Note: the PDK is modified. The flow below ran on IHP SG13G2 with a modified .lib file, in which the cells' delays, pin capacitances and power were randomly rescaled. The results are therefore not those of the original IHP SG13G2. The other PDK files (.lef, .gds, wire RC) are unchanged.

==> src/rtl/t_subtractor.sv <==
// Bit-serial subtractor: recovers b from c = a + b, one bit per clock, LSB first.
// Handshake: start_i is a request pulse sampled only in IDLE; done_o is a one-cycle strobe, results hold until the next completion.
module t_subtractor (
  input  logic       clk,
  input  logic       rst,
  input  logic       start_i,
  input  logic [7:0] c_i,
  input  logic [3:0] a_i,
  output logic       busy_o,
  output logic       done_o,
  output logic [7:0] diff_o,
  output logic [3:0] b_o,
  output logic       neg_o,
  output logic       ovf_o,
  output logic [1:0] dbg_state
);

  typedef enum logic [1:0] {
    IDLE = 2'd0,
    RUN  = 2'd1,
    DONE = 2'd2
  } state_t;

  state_t     state;
  logic [7:0] c_sh;
  logic [7:0] a_sh;
  logic [7:0] acc;
  logic [2:0] cnt;
  logic       borrow;

  logic       c_bit;
  logic       a_bit;
  logic       d_bit;
  logic       b_next;
  logic [7:0] acc_next;
  logic       ovf_next;

  // 1-bit full subtractor on the LSBs of the shifting operand registers
  assign c_bit    = c_sh[0];
  assign a_bit    = a_sh[0];
  assign d_bit    = c_bit ^ a_bit ^ borrow;
  assign b_next   = (~c_bit & a_bit) | (~(c_bit ^ a_bit) & borrow);
  assign acc_next = {d_bit, acc[7:1]};
  assign ovf_next = ~b_next & (acc_next[7:4] != 4'd0);

  assign dbg_state = state;

  always_ff @(posedge clk) begin
    if (rst) begin
      state  <= IDLE;
      c_sh   <= 8'd0;
      a_sh   <= 8'd0;
      acc    <= 8'd0;
      cnt    <= 3'd0;
      borrow <= 1'b0;
      busy_o <= 1'b0;
      done_o <= 1'b0;
      diff_o <= 8'd0;
      b_o    <= 4'd0;
      neg_o  <= 1'b0;
      ovf_o  <= 1'b0;
    end else begin
      case (state)
        IDLE: begin
          done_o <= 1'b0;
          if (start_i) begin
            c_sh   <= c_i;
            a_sh   <= {4'd0, a_i};
            acc    <= 8'd0;
            cnt    <= 3'd0;
            borrow <= 1'b0;
            busy_o <= 1'b1;
            state  <= RUN;
          end
        end
        RUN: begin
          c_sh   <= c_sh >> 1;
          a_sh   <= a_sh >> 1;
          acc    <= acc_next;
          borrow <= b_next;
          cnt    <= cnt + 3'd1;
          // Visible outputs are only written on the final bit, never partially
          if (cnt == 3'd7) begin
            busy_o <= 1'b0;
            done_o <= 1'b1;
            diff_o <= acc_next;
            b_o    <= acc_next[3:0];
            neg_o  <= b_next;
            ovf_o  <= ovf_next;
            state  <= DONE;
          end
        end
        DONE: begin
          done_o <= 1'b0;
          state  <= IDLE;
        end
        default: begin
          busy_o <= 1'b0;
          done_o <= 1'b0;
          state  <= IDLE;
        end
      endcase
    end
  end

endmodule

==> config.mk <==
export PLATFORM = ihp-sg13g2
export DESIGN_NAME = t_subtractor
export DESIGN_NICKNAME = d
export VERILOG_FILES = /design/src/rtl/t_subtractor.sv
export SDC_FILE = /design/constraint.sdc
export NUM_CORES = 1
export LEC_CHECK = 0
export ABC_AREA = 1
export BUFFER_PORTS_ARGS = -buffer_cell sg13g2_buf_2
export CAP_MARGIN = 25
export CORE_MARGIN = 20
export CORE_UTILIZATION = 52
export CTS_CLUSTER_DIAMETER = 40
export DETAILED_ROUTE_END_ITERATION = 12
export LIB_FILES = /design/modified/sg13g2_stdcell_typ_1p20V_25C.lib
export PLACE_DENSITY = 0.82
export RECOVER_POWER = 100
export SLEW_MARGIN = 0
export SYNTH_ARGS = -nofsm -noshare
export SYNTH_HDL_FRONTEND = slang
export SYNTH_SLANG_ARGS = --single-unit
==> constraint.sdc <==
create_clock -name clk -period 1 [get_ports clk]
set_input_delay 0.1 -clock clk [delete_from_list [all_inputs] [get_ports clk]]
set_output_delay 0.1 -clock clk [all_outputs]
set_load 0.01 [all_outputs]
==> ihp-sg13g2_excerpts/config.mk <==
# Some lines of ihp-sg13g2/config.mk
# A value set with ?= is a default, which the design's own settings replace.
export DONT_USE_CELLS += \
sg13g2_lgcp_1 \
sg13g2_sighold \
sg13g2_slgcp_1 \
sg13g2_dfrbp_2
export IO_PLACER_V ?= Metal2
export IO_PLACER_H ?= Metal3
export MIN_ROUTING_LAYER    ?= Metal2
export MAX_ROUTING_LAYER    ?= Metal5
==> ihp-sg13g2_excerpts/tech.lef <==
# Some lines of ihp-sg13g2/lef/sg13g2_tech.lef
LAYER Metal1
  TYPE ROUTING ;
  DIRECTION HORIZONTAL ;
  PITCH 0.42 ;
  WIDTH 0.16 ;
END Metal1
LAYER Metal2
  TYPE ROUTING ;
  DIRECTION VERTICAL ;
  PITCH 0.48 ;
  WIDTH 0.20 ;
END Metal2
LAYER Metal3
  TYPE ROUTING ;
  DIRECTION HORIZONTAL ;
  PITCH 0.42 ;
  WIDTH 0.20 ;
END Metal3
LAYER Metal4
  TYPE ROUTING ;
  DIRECTION VERTICAL ;
  PITCH 0.48 ;
  WIDTH 0.20 ;
END Metal4
LAYER Metal5
  TYPE ROUTING ;
  DIRECTION HORIZONTAL ;
  PITCH 0.42 ;
  WIDTH 0.20 ;
END Metal5
# Some lines of ihp-sg13g2/lef/sg13g2_stdcell.lef
SITE CoreSite
  CLASS CORE ;
  SIZE 0.48 BY 3.78 ;
END CoreSite
==> ihp-sg13g2_excerpts/setRC.tcl <==
# Some lines of ihp-sg13g2/setRC.tcl
# kohm/um and pF/um, for estimates until the routed wires are extracted.
set_layer_rc -layer Metal2 -resistance 2.53519E-03 -capacitance 1.69121E-04
set_layer_rc -layer Metal3 -resistance 1.54329E-03 -capacitance 1.82832E-04
set_layer_rc -layer Metal4 -resistance 6.31424E-04 -capacitance 1.66454E-04
set_layer_rc -layer Metal5 -resistance 6.84051E-04 -capacitance 8.57431E-05
set_wire_rc -signal -resistance 2.07259E-03 -capacitance 1.73072E-04
set_wire_rc -clock -resistance 2.48603E-03 -capacitance 1.44812E-04
==> ihp-sg13g2_excerpts/modified/cells.lib <==
/* modified .lib (not the original values) */
/* An excerpt, not the whole library; the values are the modified ones that the flow read. Cells:
   for some kinds of gate, the type with the most instances after synthesis (run 1). Some cells of
   the worst setup path after layout (run 1) are included. Some of that path's arcs have their delay
   table, with only the index points near the path's slews and loads. Of an arc's conditions, only
   those that set its delay on the path are kept. Further tables are examples, with their first few
   index points only. Everything else is left out. */
/* /design/modified/sg13g2_stdcell_typ_1p20V_25C.lib (modified) */
library (sg13g2_stdcell_typ_1p20V_25C) {
  delay_model : table_lookup;
  capacitive_load_unit (1,pf);
  leakage_power_unit : "1pW";
  time_unit : "1ns";
  voltage_unit : "1V";
  nom_voltage : 1.2;
  power_lut_template (POWER_7x7ds1) {
    variable_1 : input_transition_time;
    variable_2 : total_output_net_capacitance;
  }
  lu_table_template (TIMING_DELAY_7x7ds1) {
    variable_1 : input_net_transition;
    variable_2 : total_output_net_capacitance;
  }
  power_lut_template (passive_POWER_7x1ds1) {
    variable_1 : input_transition_time;
  }
  cell (sg13g2_a21oi_1) {
    area : 9.072;
    cell_leakage_power : 66.3967;
    pin (Y) {
      direction : "output";
      function : "!((A1*A2)+B1)";
      timing () {
        related_pin : "B1";
        timing_sense : negative_unate;
        timing_type : combinational;
        when : "(A1 * !A2)";
        cell_rise (TIMING_DELAY_7x7ds1) {
          index_1 ("0.0186, 0.0966");
          index_2 ("0.001, 0.0234");
          values ( \
            "0.0526596, 0.21168", \
            "0.0850543, 0.253612" \
          );
        }
      }
    }
    pin (A1) {
      direction : "input";
      capacitance : 0.00373726;
      rise_capacitance : 0.00370254;
      fall_capacitance : 0.00377198;
    }
    pin (A2) {
      direction : "input";
      capacitance : 0.00378137;
      rise_capacitance : 0.00383882;
      fall_capacitance : 0.00372392;
    }
    pin (B1) {
      direction : "input";
      capacitance : 0.00356908;
      rise_capacitance : 0.00365651;
      fall_capacitance : 0.00348166;
    }
  }
  cell (sg13g2_and2_1) {
    area : 9.072;
    cell_leakage_power : 145.867;
    pin (X) {
      direction : "output";
      function : "(A*B)";
      timing () {
        related_pin : "A";
        timing_sense : positive_unate;
        timing_type : combinational;
        cell_rise (TIMING_DELAY_7x7ds1) {
          index_1 ("0.0186, 0.0966");
          index_2 ("0.001, 0.0234");
          values ( \
            "0.053038, 0.108066", \
            "0.0787898, 0.134596" \
          );
        }
      }
    }
    pin (A) {
      direction : "input";
      capacitance : 0.00221203;
      rise_capacitance : 0.0022136;
      fall_capacitance : 0.00221044;
    }
    pin (B) {
      direction : "input";
      capacitance : 0.00220642;
      rise_capacitance : 0.00225286;
      fall_capacitance : 0.00215998;
    }
  }
  cell (sg13g2_buf_2) {
    area : 9.072;
    pin (X) {
      direction : "output";
      function : "A";
      timing () {
        related_pin : "A";
        timing_sense : positive_unate;
        timing_type : combinational;
        cell_rise (TIMING_DELAY_7x7ds1) {
          index_1 ("0.0186, 0.0966");
          index_2 ("0.001, 0.0468");
          values ( \
            "0.0499008, 0.11232", \
            "0.0832225, 0.146603" \
          );
        }
      }
    }
    pin (A) {
      direction : "input";
      capacitance : 0.00233114;
      rise_capacitance : 0.00237007;
      fall_capacitance : 0.00229221;
    }
  }
  cell (sg13g2_buf_8) {
    area : 23.5872;
    cell_leakage_power : 464.102;
    pin (X) {
      direction : "output";
      function : "A";
    }
    pin (A) {
      direction : "input";
      capacitance : 0.00762354;
      rise_capacitance : 0.00775088;
      fall_capacitance : 0.00749622;
    }
  }
  cell (sg13g2_dfrbpq_1) {
    area : 48.9888;
    cell_leakage_power : 377.782;
    pin (Q) {
      direction : "output";
      function : "IQ";
    }
    pin (CLK) {
      direction : "input";
      capacitance : 0.00265889;
      rise_capacitance : 0.00285058;
      fall_capacitance : 0.00243526;
      internal_power () {
        rise_power (passive_POWER_7x1ds1) {
          index_1 ("0.0186, 0.0966");
          values ( \
            "0.00983165, 0.00948784" \
          );
        }
      }
    }
    pin (D) {
      direction : "input";
      capacitance : 0.00136284;
      rise_capacitance : 0.00135315;
      fall_capacitance : 0.00137253;
    }
    pin (RESET_B) {
      direction : "input";
      capacitance : 0.00488319;
      rise_capacitance : 0.00489273;
      fall_capacitance : 0.00487524;
    }
    ff (IQ,IQN) {
      clear : "RESET_B'";
      clocked_on : "CLK";
      next_state : "D";
    }
  }
  cell (sg13g2_dfrbpq_2) {
    area : 50.8032;
    pin (Q) {
      direction : "output";
      function : "IQ";
      timing () {
        related_pin : "CLK";
        timing_sense : non_unate;
        timing_type : rising_edge;
        cell_rise (TIMING_DELAY_7x7ds1) {
          index_1 ("0.0186, 0.0966");
          index_2 ("0.001, 0.0468");
          values ( \
            "0.1993, 0.284702", \
            "0.243983, 0.329374" \
          );
        }
      }
    }
    pin (CLK) {
      direction : "input";
      capacitance : 0.0026679;
      rise_capacitance : 0.00285991;
      fall_capacitance : 0.00244388;
    }
    pin (D) {
      direction : "input";
      capacitance : 0.00136635;
      rise_capacitance : 0.0013568;
      fall_capacitance : 0.00137591;
    }
    pin (RESET_B) {
      direction : "input";
      capacitance : 0.00492549;
      rise_capacitance : 0.00493544;
      fall_capacitance : 0.00491721;
    }
    ff (IQ,IQN) {
      clear : "RESET_B'";
      clocked_on : "CLK";
      next_state : "D";
    }
  }
  cell (sg13g2_inv_1) {
    area : 5.4432;
    cell_leakage_power : 49.1425;
    pin (Y) {
      direction : "output";
      function : "!(A)";
      timing () {
        related_pin : "A";
        timing_sense : negative_unate;
        timing_type : combinational;
        cell_fall (TIMING_DELAY_7x7ds1) {
          index_1 ("0.0186, 0.0966");
          index_2 ("0.001, 0.0234");
          values ( \
            "0.0151117, 0.0548326", \
            "0.03016, 0.089566" \
          );
        }
      }
      internal_power () {
        related_pin : "A";
        rise_power (POWER_7x7ds1) {
          index_1 ("0.0186, 0.0966, 0.174");
          index_2 ("0.001, 0.0234, 0.039");
          values ( \
            "0.00153355, 0.00197206, 0.00196603", \
            "0.0015331, 0.00172796, 0.00180539", \
            "0.00171841, 0.0016717, 0.00171847" \
          );
        }
      }
    }
    pin (A) {
      direction : "input";
      capacitance : 0.0030395;
      rise_capacitance : 0.00309435;
      fall_capacitance : 0.00298465;
    }
  }
  cell (sg13g2_nand2_2) {
    area : 10.8864;
    cell_leakage_power : 88.3273;
    pin (Y) {
      direction : "output";
      function : "!(A*B)";
      timing () {
        related_pin : "A";
        timing_sense : negative_unate;
        timing_type : combinational;
        cell_rise (TIMING_DELAY_7x7ds1) {
          index_1 ("0.0186, 0.0966, 0.174");
          index_2 ("0.001, 0.0468, 0.078");
          values ( \
            "0.0216715, 0.0918947, 0.13787", \
            "0.0413102, 0.137113, 0.184684", \
            "0.0507992, 0.172741, 0.225942" \
          );
        }
      }
    }
    pin (A) {
      direction : "input";
      capacitance : 0.00503246;
      rise_capacitance : 0.0051158;
      fall_capacitance : 0.00494913;
    }
    pin (B) {
      direction : "input";
      capacitance : 0.00514182;
      rise_capacitance : 0.00535708;
      fall_capacitance : 0.00492655;
    }
  }
  cell (sg13g2_nor2_1) {
    area : 7.2576;
    cell_leakage_power : 76.2896;
    pin (Y) {
      direction : "output";
      function : "!(A+B)";
      timing () {
        related_pin : "B";
        timing_sense : negative_unate;
        timing_type : combinational;
        cell_fall (TIMING_DELAY_7x7ds1) {
          index_1 ("0.0186, 0.0966");
          index_2 ("0.001, 0.0234");
          values ( \
            "0.0142602, 0.0479314", \
            "0.0280777, 0.0778577" \
          );
        }
      }
      internal_power () {
        related_pin : "B";
        rise_power (POWER_7x7ds1) {
          index_1 ("0.0186, 0.0966");
          index_2 ("0.001, 0.0234");
          values ( \
            "0.00206115, 0.00244667", \
            "0.00198418, 0.00221294" \
          );
        }
      }
    }
    pin (A) {
      direction : "input";
      capacitance : 0.00349678;
      rise_capacitance : 0.00346401;
      fall_capacitance : 0.00352956;
    }
    pin (B) {
      direction : "input";
      capacitance : 0.00335692;
      rise_capacitance : 0.00344169;
      fall_capacitance : 0.00327214;
    }
  }
  cell (sg13g2_nor2_2) {
    area : 10.8864;
    pin (Y) {
      direction : "output";
      function : "!(A+B)";
      timing () {
        related_pin : "B";
        timing_sense : negative_unate;
        timing_type : combinational;
        cell_rise (TIMING_DELAY_7x7ds1) {
          index_1 ("0.0186, 0.0966");
          index_2 ("0.001, 0.0234");
          values ( \
            "0.0201896, 0.0645562", \
            "0.0335302, 0.0866073" \
          );
        }
      }
    }
    pin (A) {
      direction : "input";
      capacitance : 0.00667382;
      rise_capacitance : 0.00662124;
      fall_capacitance : 0.0067264;
    }
    pin (B) {
      direction : "input";
      capacitance : 0.00644497;
      rise_capacitance : 0.00661379;
      fall_capacitance : 0.00627614;
    }
  }
  cell (sg13g2_nor3_1) {
    area : 9.072;
    pin (Y) {
      direction : "output";
      function : "!(A+B+C)";
      timing () {
        related_pin : "C";
        timing_sense : negative_unate;
        timing_type : combinational;
        cell_rise (TIMING_DELAY_7x7ds1) {
          index_1 ("0.0186, 0.0966, 0.174");
          index_2 ("0.001, 0.0234, 0.039");
          values ( \
            "0.0357305, 0.166337, 0.255136", \
            "0.0519532, 0.185458, 0.274606", \
            "0.0626585, 0.205171, 0.294115" \
          );
        }
      }
    }
    pin (A) {
      direction : "input";
      capacitance : 0.00346263;
      rise_capacitance : 0.00341565;
      fall_capacitance : 0.00350959;
    }
    pin (B) {
      direction : "input";
      capacitance : 0.0034756;
      rise_capacitance : 0.00346455;
      fall_capacitance : 0.00348666;
    }
    pin (C) {
      direction : "input";
      capacitance : 0.00333357;
      rise_capacitance : 0.00342261;
      fall_capacitance : 0.00324454;
    }
  }
  cell (sg13g2_o21ai_1) {
    area : 9.072;
    cell_leakage_power : 67.1192;
    pin (Y) {
      direction : "output";
      function : "!((A1+A2)*B1)";
      timing () {
        related_pin : "A1";
        timing_sense : negative_unate;
        timing_type : combinational;
        cell_rise (TIMING_DELAY_7x7ds1) {
          index_1 ("0.0186, 0.0966");
          index_2 ("0.001, 0.0234");
          values ( \
            "0.0815466, 0.272825", \
            "0.116325, 0.312359" \
          );
        }
      }
    }
    pin (A1) {
      direction : "input";
      capacitance : 0.00337155;
      rise_capacitance : 0.00346418;
      fall_capacitance : 0.00327892;
    }
    pin (A2) {
      direction : "input";
      capacitance : 0.0033406;
      rise_capacitance : 0.00352754;
      fall_capacitance : 0.00315366;
    }
    pin (B1) {
      direction : "input";
      capacitance : 0.00320963;
      rise_capacitance : 0.00329962;
      fall_capacitance : 0.00311964;
    }
  }
  cell (sg13g2_tiehi) {
    area : 7.2576;
    cell_leakage_power : 35.4203;
    pin (L_HI) {
      direction : "output";
      function : "1";
    }
  }
}
The following results are with the modified .lib, not the original.
The excerpt's cells in the synthesized netlist (run 1)

Cells by type:

| cell type                     | number | area (um^2) |
|---|---|---|
| nor2_1                        | 63     | 457.2 |
| dfrbpq_1                      | 37     | 1812.6 |
| inv_1                         | 28     | 152.4 |
| nor3_1                        | 25     | 226.8 |
| a21oi_1                       | 13     | 117.9 |
| nor2_2                        | 7      | 76.2 |
| buf_8                         | 6      | 141.5 |
| buf_2                         | 3      | 27.2 |
| nand2_2                       | 2      | 21.8 |
| o21ai_1                       | 2      | 18.1 |
| and2_1                        | 1      | 9.1 |
| tiehi                         | 1      | 7.3 |
| types not in the excerpt (11) | 36     | 349.9 |
| total                         | 224    | 3418.1 |

Worst setup path after layout (run 1), arc by arc

Loads are pin plus wire capacitance. Wire resistance can move a delay away from a plain table lookup.

Path type: register to register
Launch clock arrival: 0.1880 ns

Arc by arc:

| cell type | arc    | edges      | wire delay to the input (ns) | input transition (ns) | fanout | load capacitance (pF) | arc delay (ns) | output arrival (ns) |
|---|---|---|---|---|---|---|---|---|
| dfrbpq_2  | CLK->Q | rise->rise | 0.0000                       | 0.0364                | 5      | 0.0230                | 0.2504         | 0.4384 |
| inv_1     | A->Y   | rise->fall | 0.0002                       | 0.0695                | 3      | 0.0167                | 0.0616         | 0.5001 |
| nor2_2    | B->Y   | fall->rise | 0.0001                       | 0.0509                | 2      | 0.0118                | 0.0487         | 0.5489 |
| buf_2     | A->X   | rise->rise | 0.0001                       | 0.0450                | 7      | 0.0268                | 0.0963         | 0.6453 |
| buf_2     | A->X   | rise->rise | 0.0004                       | 0.0573                | 8      | 0.0374                | 0.1160         | 0.7616 |
| nor2_1    | B->Y   | rise->fall | 0.0006                       | 0.0760                | 1      | 0.0046                | 0.0318         | 0.7940 |
| a21oi_1   | B1->Y  | fall->rise | 0.0000                       | 0.0207                | 1      | 0.0060                | 0.0888         | 0.8829 |
| nor2_1    | B->Y   | rise->fall | 0.0001                       | 0.0910                | 1      | 0.0040                | 0.0336         | 0.9165 |
| nor3_1    | C->Y   | fall->rise | 0.0000                       | 0.0215                | 1      | 0.0023                | 0.0441         | 0.9606 |

Arrival time: 0.9607 ns
Data required time: 1.0446 ns
Path slack: 0.0840 ns

The following results are with the modified .lib, not the original.
==> flow_summary_export.csv, run 1 <==
group,metric,value,unit
detailed_routing,drc,0,
power_and_ir_drop,leakagePower,92.9,nW
grt,grt_pass1_wl,9170,um
synthesis,yosysUniqueCellTypes,23,
floorplan,tap_cells,0,
power_and_ir_drop,p_sw_share,19.0,%
status,status,"completed",
timing,rsz0062_at_grt,"no",
power_and_ir_drop,p_seq_share,68.8,%
cts,cts_tree,"done",
synthesis,synth_area,3420,um2
detailed_routing,wl,5550,um
worst_setup_path,cp-start-kind,"flip-flop",
floorplan,die-width,121,um
synthesis,synth_seq_cells,37,
synthesis,synthCells,224,
worst_setup_path,path_class,"flip-flop to flip-flop",
detailed_routing,drt-pass1-iter-count,4,
timing,period_needed,916,ps
cts,clock_latency,190,ps
synthesis,ys_warn_count,1,
cells_and_area,fillers,341,
detailed_routing,detail_route.wl_per_cell,18.0,um
placed_design,placedInstanceArea,3910,um2
worst_setup_path,worst-path-max-fanout,8,
worst_setup_path,r2r-start,"dbg_state[0]$_SDFFE_PP0P_",
timing,finalCritPeriodShare,91.6,%
power_and_ir_drop,power_density,681,nW/um2
hold_path,hold_path_class,"input pin to flip-flop",
cts,cts.path.max_buffers,2,
timing,slew_headroom,91.3,%
cts,h-tree-depth,3,
power_and_ir_drop,pwr-share-clk,21.6,%
cells_and_area,area.growth.synth_to_final,17.6,%
synthesis,yosysSeqAreaShare,53.0,%
cts,path_clk_slew,40,ps
timing,timing.final.ws_setup,84.0,ps
timing,drv_slew,0,
floorplan,initial_core_util,56.1,%
cells_and_area,drive_above_1_share,13.0,%
timing,setup_viol,0,
worst_setup_path,crit_path_end_kind,"flip-flop",
detailed_routing,antenna_left,0,
cells_and_area,design_area,4020,um2
flow_run,drv_cap,0,
floorplan,dieHeight,121,um
floorplan,dieArea,14700,um2
cells_and_area,layout_common_cells,"nor2_1 (65), tiehi (37), dfrbpq_1 (36), inv_1 (32), buf_1 (31)",
cells_and_area,n_antenna_cell,0,
cts,clock_sinks,37,
synthesis,avgSynthCellArea,15.3,um2
placed_design,routabilityCongestion,0.477,
power_and_ir_drop,vdd_ir_drop_max,3.18,mV
cells_and_area,fin_cells,308,
worst_setup_path,required,1040,ps
grt,grt_antenna_before_repair,0,
timing,tightestPinTransition,219,ps
floorplan,core.rowCount,20,
power_and_ir_drop,internal-power,2.22,mW
worst_setup_path,timing.critical_path.from,"dbg_state[0]$_SDFFE_PP0P_",
detailed_routing,num_vias,1509,
detailed_routing,viasPerCell,4.90,
floorplan,ios,33,
floorplan,core_area,6100,um2
grt,grt_util_all_layers,5.79,%
cells_and_area,nets,322,
power_and_ir_drop,combinationalPowerShare,9.6,%
cells_and_area,final_common_cell,"nor2_1",
timing,fin_tns_setup,0,ps
detailed_routing,drt_iter0_drc,66,
timing,fmax,1090,MHz
grt,grt_pass1_vias,1533,
placed_design,dp_cells,296,
grt,grt_max_degree,9,
power_and_ir_drop,p_switching,520,uW
grt,overflow,0,
timing,fin_skew,4.30,ps
worst_setup_path,cp.arrival,960,ps
timing,hold_violations,0,
placed_design,dp_hpwl,4480,um
cells_and_area,fin_util,65.9,%
placed_design,port_buffers,32,
cts,cts_buffers,9,
hold_path,hp-start,"a_i[3]",
timing,drv_fanout,0,
placed_design,dp_slack,69.8,ps
cts,cts-root-buf,"buf_4",
[metal layers]
layer	share of wire, %	global-route usage (%)	vias to the layer above	wire [um]
Metal5	0	0	-	0
Metal3	41	8.33	27	2260
Metal1	-	-	858	-
Metal4	2.7	0	0	149
Metal2	57	15.8	624	3140
[power groups by stage]
stage	sequential [mW]	clock, mW	combinational (mW)
final	1.88	0.591	0.263
after global placement	1.90	0	0.253
after floorplan	1.90	0	0.212
after detailed placement	1.90	0	0.262
after global routing	1.89	0.684	0.303
after CTS	1.88	0.622	0.263
[state kept, by name, indices dropped and copies added, names as in the netlist]
register / cells
ovf_o: 1
dbg_state: 2
a_sh: 4
cnt: 3
neg_o: 1
c_sh: 8
diff_o: 8
done_o: 1
acc: 7
borrow: 1
busy_o: 1
[repair_timing]
item / in CTS / in global routing
endpoints found under the hold margin: 0 / 0
hold buffers: 0 / 0
setup buffers: 0 / 0
setup endpoints to repair: 0 / 6
gates resized for setup: 0 / 2
[cells in the mapped netlist]
library cell,count,area share (%)
a21o_1,1,0.37
a21oi_1,13,3.5
a22oi_1,7,2.2
and2_1,1,0.27
buf_1,4,0.85
buf_2,3,0.80
buf_4,1,0.42
buf_8,6,4.1
dfrbpq_1,37,53
inv_1,28,4.5
inv_2,3,0.64
inv_8,1,0.53
nand2_1,1,0.21
nand2_2,2,0.64
nand3_1,2,0.53
nand3b_1,1,0.37
nor2_1,63,13
nor2_2,7,2.2
nor2b_1,14,3.7
nor2b_2,1,0.37
nor3_1,25,6.6
o21ai_1,2,0.53
tiehi,1,0.21
[area by class of cell]
cell class | instances | area (um2) | share of cell area (%)
clock inverter | 3 | 16.3 | 0.406
sequential | 37 | 1810 | 45.1
multi-input combinational | 140 | 1190 | 29.5
clock buffer | 9 | 131 | 3.25
timing repair buffer | 50 | 412 | 10.2
tie | 37 | 269 | 6.68
inverter | 32 | 191 | 4.74
[cells by family (layout without fill, tap and decap cells)]
| logic type | Yosys count | count (layout) | synth area share [%] |
|---|---|---|---|
| other cells | 1 | 37 | 0.212 |
| buf+inv | 46 | 94 | 11.8 |
| compound gates | 23 | 23 | 6.57 |
| simple gates | 117 | 117 | 28.3 |
| flops | 37 | 37 | 53.0 |
[per-stage QoR]
stage | hold slack (ps) | power (mW)
final | 105 | 2.74
after global routing | 105 | 2.88
after CTS | 95.3 | 2.77
after detailed placement | 300 | 2.16
after global placement | 291 | 2.15
after floorplan | 224 | 2.11
[critical path, stage by stage (launching register included)]
cell	delay, ps
dfrbpq_2	250
inv_1	60
nor2_2	50
buf_2	100
buf_2	120
nor2_1	30
a21oi_1	90
nor2_1	30
nor3_1	40
[worst paths after layout]
| check | slack, ps | cells after the start | endpoint |
|---|---|---|---|
| worst max-delay path | 80 | 8 | a_sh[1]$_SDFFE_PP0P_ |
| worst min-delay path | 110 | 3 | a_sh[3]$_SDFFE_PP0P_ |
| worst max register to register | 80 | 8 | a_sh[1]$_SDFFE_PP0P_ |
| worst min register to register | 310 | 2 | diff_o[4]$_SDFFE_PP0P_ |
(Power assumes the default switching activity.)
==> run 2, diff against run 1 <==
ABC_AREA = unset   (was 1)
The following results are with the modified .lib, not the original.
==> run 2 against run 1 <==
  * Synthesized area shrank 2.7%
  * Largest cell class unchanged
  * Total power is 2.5% lower
  * Wire length is 3.8% higher
  * Die area shrank 1.8%
  * Clock power is 3% higher
  * Critical endpoint is now a_sh[0]$_SDFFE_PP0P_
  * Flip-flop and latch count unchanged
  * First-iteration DRC count decreased by 38%
  * Fmax is 5.0% lower
  * Utilization is 1.1 points higher
  * Via count decreased by 1.3%
  * Sequential power is essentially flat
  * Critical path depth decreased by 1
==> flow_summary_export.csv, run 2 <==
group,metric,value,unit
grt,grt_util_all_layers,6.13,%
floorplan,ios,33,
synthesis,synthCells,191,
detailed_routing,drt-pass1-iter-count,4,
detailed_routing,detail_route.wl_per_cell,20.7,um
synthesis,ys_warn_count,1,
cells_and_area,area.growth.synth_to_final,21.3,%
detailed_routing,dr_wl_metal3,2290,um
synthesis,yosysSeqAreaShare,54.5,%
worst_setup_path,reg2reg_depth,7,
cts,cts-root-buf,"buf_4",
synthesis,synth_common_cells,"dfrbpq_1 (37), nor2_1 (33), nand2_1 (20)",
grt,grt_max_degree,9,
grt,grt_antenna_before_repair,0,
hold_path,hold_path_class,"input pin to flip-flop",
worst_setup_path,crit_path_end_kind,"flip-flop",
detailed_routing,viasPerCell,5.34,
grt,grt_pass1_vias,1574,
detailed_routing,wl_metal4,109,um
cts,cts.path.max_buffers,2,
synthesis,synth.top_cells.by_area,"dfrbpq_1 (54%), nor2_1 (7.2%), mux2_1 (5.5%)",
timing,hold_violations,0,
detailed_routing,wl,5760,um
timing,slew_headroom,92.0,%
timing,setup_viol,0,
timing,finalCritPeriodShare,96.4,%
detailed_routing,wl_metal2,3370,um
cts,cts_tree,"done",
placed_design,placedInstanceArea,3840,um2
floorplan,dieHeight,120,um
flow_run,drv_cap,0,
synthesis,yosysUniqueCellTypes,26,
placed_design,dp_slack,-5.28,ps
cells_and_area,layout_common_cells,"tiehi (37), dfrbpq_1 (35), nor2_1 (32), buf_1 (28)",
cells_and_area,biggestRegsByFlops,"c_sh (8), diff_o (8), acc (7)",
power_and_ir_drop,leakagePower,91.3,nW
synthesis,synth_area,3330,um2
power_and_ir_drop,vdd_ir_drop_max,7.95,mV
detailed_routing,drt_iter0_drc,41,
floorplan,die-width,120,um
detailed_routing,antenna_left,0,
cts,h-tree-depth,3,
timing,drv_fanout,0,
worst_setup_path,slowest_stage,"dfrbpq_2",
cts,clock_latency,190,ps
floorplan,tap_cells,0,
power_and_ir_drop,power_density,661,nW/um2
worst_setup_path,required,1050,ps
worst_setup_path,cp_slowest_stage_delay,230,ps
floorplan,core.rowCount,20,
grt,overflow,0,
cells_and_area,drive_above_1_share,15.8,%
timing,drv_slew,0,
worst_setup_path,cp-start-kind,"flip-flop",
cells_and_area,design_area,4040,um2
synthesis,synth.most_common_cell,"dfrbpq_1",
floorplan,dieArea,14400,um2
worst_setup_path,path_cells,"nand2b_2 -> buf_4 -> buf_8 -> buf_2 -> mux2_1 -> nor2_1 -> nor3_1",
synthesis,synth_seq_cells,37,
timing,fmax,1040,MHz
hold_path,holdPathStages,2,
detailed_routing,drc,0,
synthesis,avgSynthCellArea,17.4,um2
detailed_routing,num_vias,1490,
worst_setup_path,r2r_setup_slack,40,ps
cells_and_area,final_common_cell,"tiehi",
worst_setup_path,cp.arrival,1010,ps
timing,timing.final.ws_setup,36.0,ps
placed_design,port_buffers,32,
worst_setup_path,path_class,"flip-flop to flip-flop",
synthesis,synth_top_area_share,54.5,%
status,status,"completed",
placed_design,routabilityCongestion,0.470,
timing,fin_skew,7.55,ps
grt,grt_pass1_wl,9560,um
cts,clock_sinks,37,
worst_setup_path,worst-path-max-fanout,8,
detailed_routing,top_layer_used,"Metal4",
cts,cts_buffers,9,
cells_and_area,n_antenna_cell,0,
synthesis,synth_area_leader_cell,"dfrbpq_1",
cells_and_area,nets,293,
synthesis,synth-main-ff-cell,"dfrbpq_1",
floorplan,initial_core_util,55.2,%
timing,period_needed,964,ps
floorplan,core_area,6020,um2
cts,hold_buffers,0,
placed_design,dp_hpwl,4220,um
timing,tightestPinTransition,200,ps
cts,path_clk_slew,40,ps
run 2: layout make-up:
class	count	area, um2
clock buffers	9	131
clock inverters	3	16.3
fillers	325	1990
inverters	5	27.2
multi-input cells	134	1290
flip-flops and latches	37	1820
tie cells	37	269
repair buffers	54	490
run 2: path summary, 6_finish.rpt:
check,startpoint,end
worst min register to register,neg_o$_SDFFE_PP0P_,neg_o$_SDFFE_PP0P_
worst max register to register,dbg_state[1]$_SDFFE_PP0P_,a_sh[0]$_SDFFE_PP0P_
worst max-delay path,dbg_state[1]$_SDFFE_PP0P_,a_sh[0]$_SDFFE_PP0P_
worst min-delay path,rst,diff_o[1]$_SDFFE_PP0P_
run 2: cell families (layout without fill, tap and decap cells):
family                    Yosys count  count (layout)  synth area share [%]
xor gates and xnor gates            2               2                 0.872
other                               1              37                 0.218
AOI/OAI and AO/OA                  32              32                  10.1
buffers and inverters              19              71                  6.98
DFF                                37              37                  54.5
muxes                              10              10                  5.45
and+or+nand+nor                    90              90                  21.9
run 2: timing repair:
item	in CTS	in global routing
resized for setup	1	10
setup buffers	2	2
pin swaps	0	1
endpoints found under the setup margin	8	19
run 2: where the power goes:
group	internal (mW)	switching [mW]
sequential	1.84	0.0267
combinational	0.0824	0.116
clock	0.273	0.335
run 2: through the flow:
| stage | instances | total power [mW] | TNS, ps | utilization (%) | hold slack (ps) |
|---|---|---|---|---|---|
| 2_1_floorplan | 227 | 2.01 | 0 | - | 243 |
| 3_3_place_gp | 263 | 2.06 | 0 | 63.8 | 299 |
| 3_5_place_dp | 263 | 2.07 | -5.28 | 63.8 | 303 |
| 4_1_cts | 277 | 2.67 | 0 | 66.6 | 120 |
| 5_1_grt | 279 | 2.78 | -18.1 | 67.0 | 107 |
| 6_report | 279 | 2.67 | 0 | 67.0 | 127 |
run 2: layer usage:
layer | global-route usage (%) | vias up
Metal5 | 0 | -
Metal1 | - | 799
Metal3 | 8.82 | 33
Metal2 | 16.7 | 658
Metal4 | 0 | 0
run 2: worst max-delay path, delay by kind of cell (launching register included):
kind	cells	cell delay, ps
flip-flops	1	230
buffers and inverters	3	230
AND/OR/NAND/NOR	3	200
multiplexers	1	150
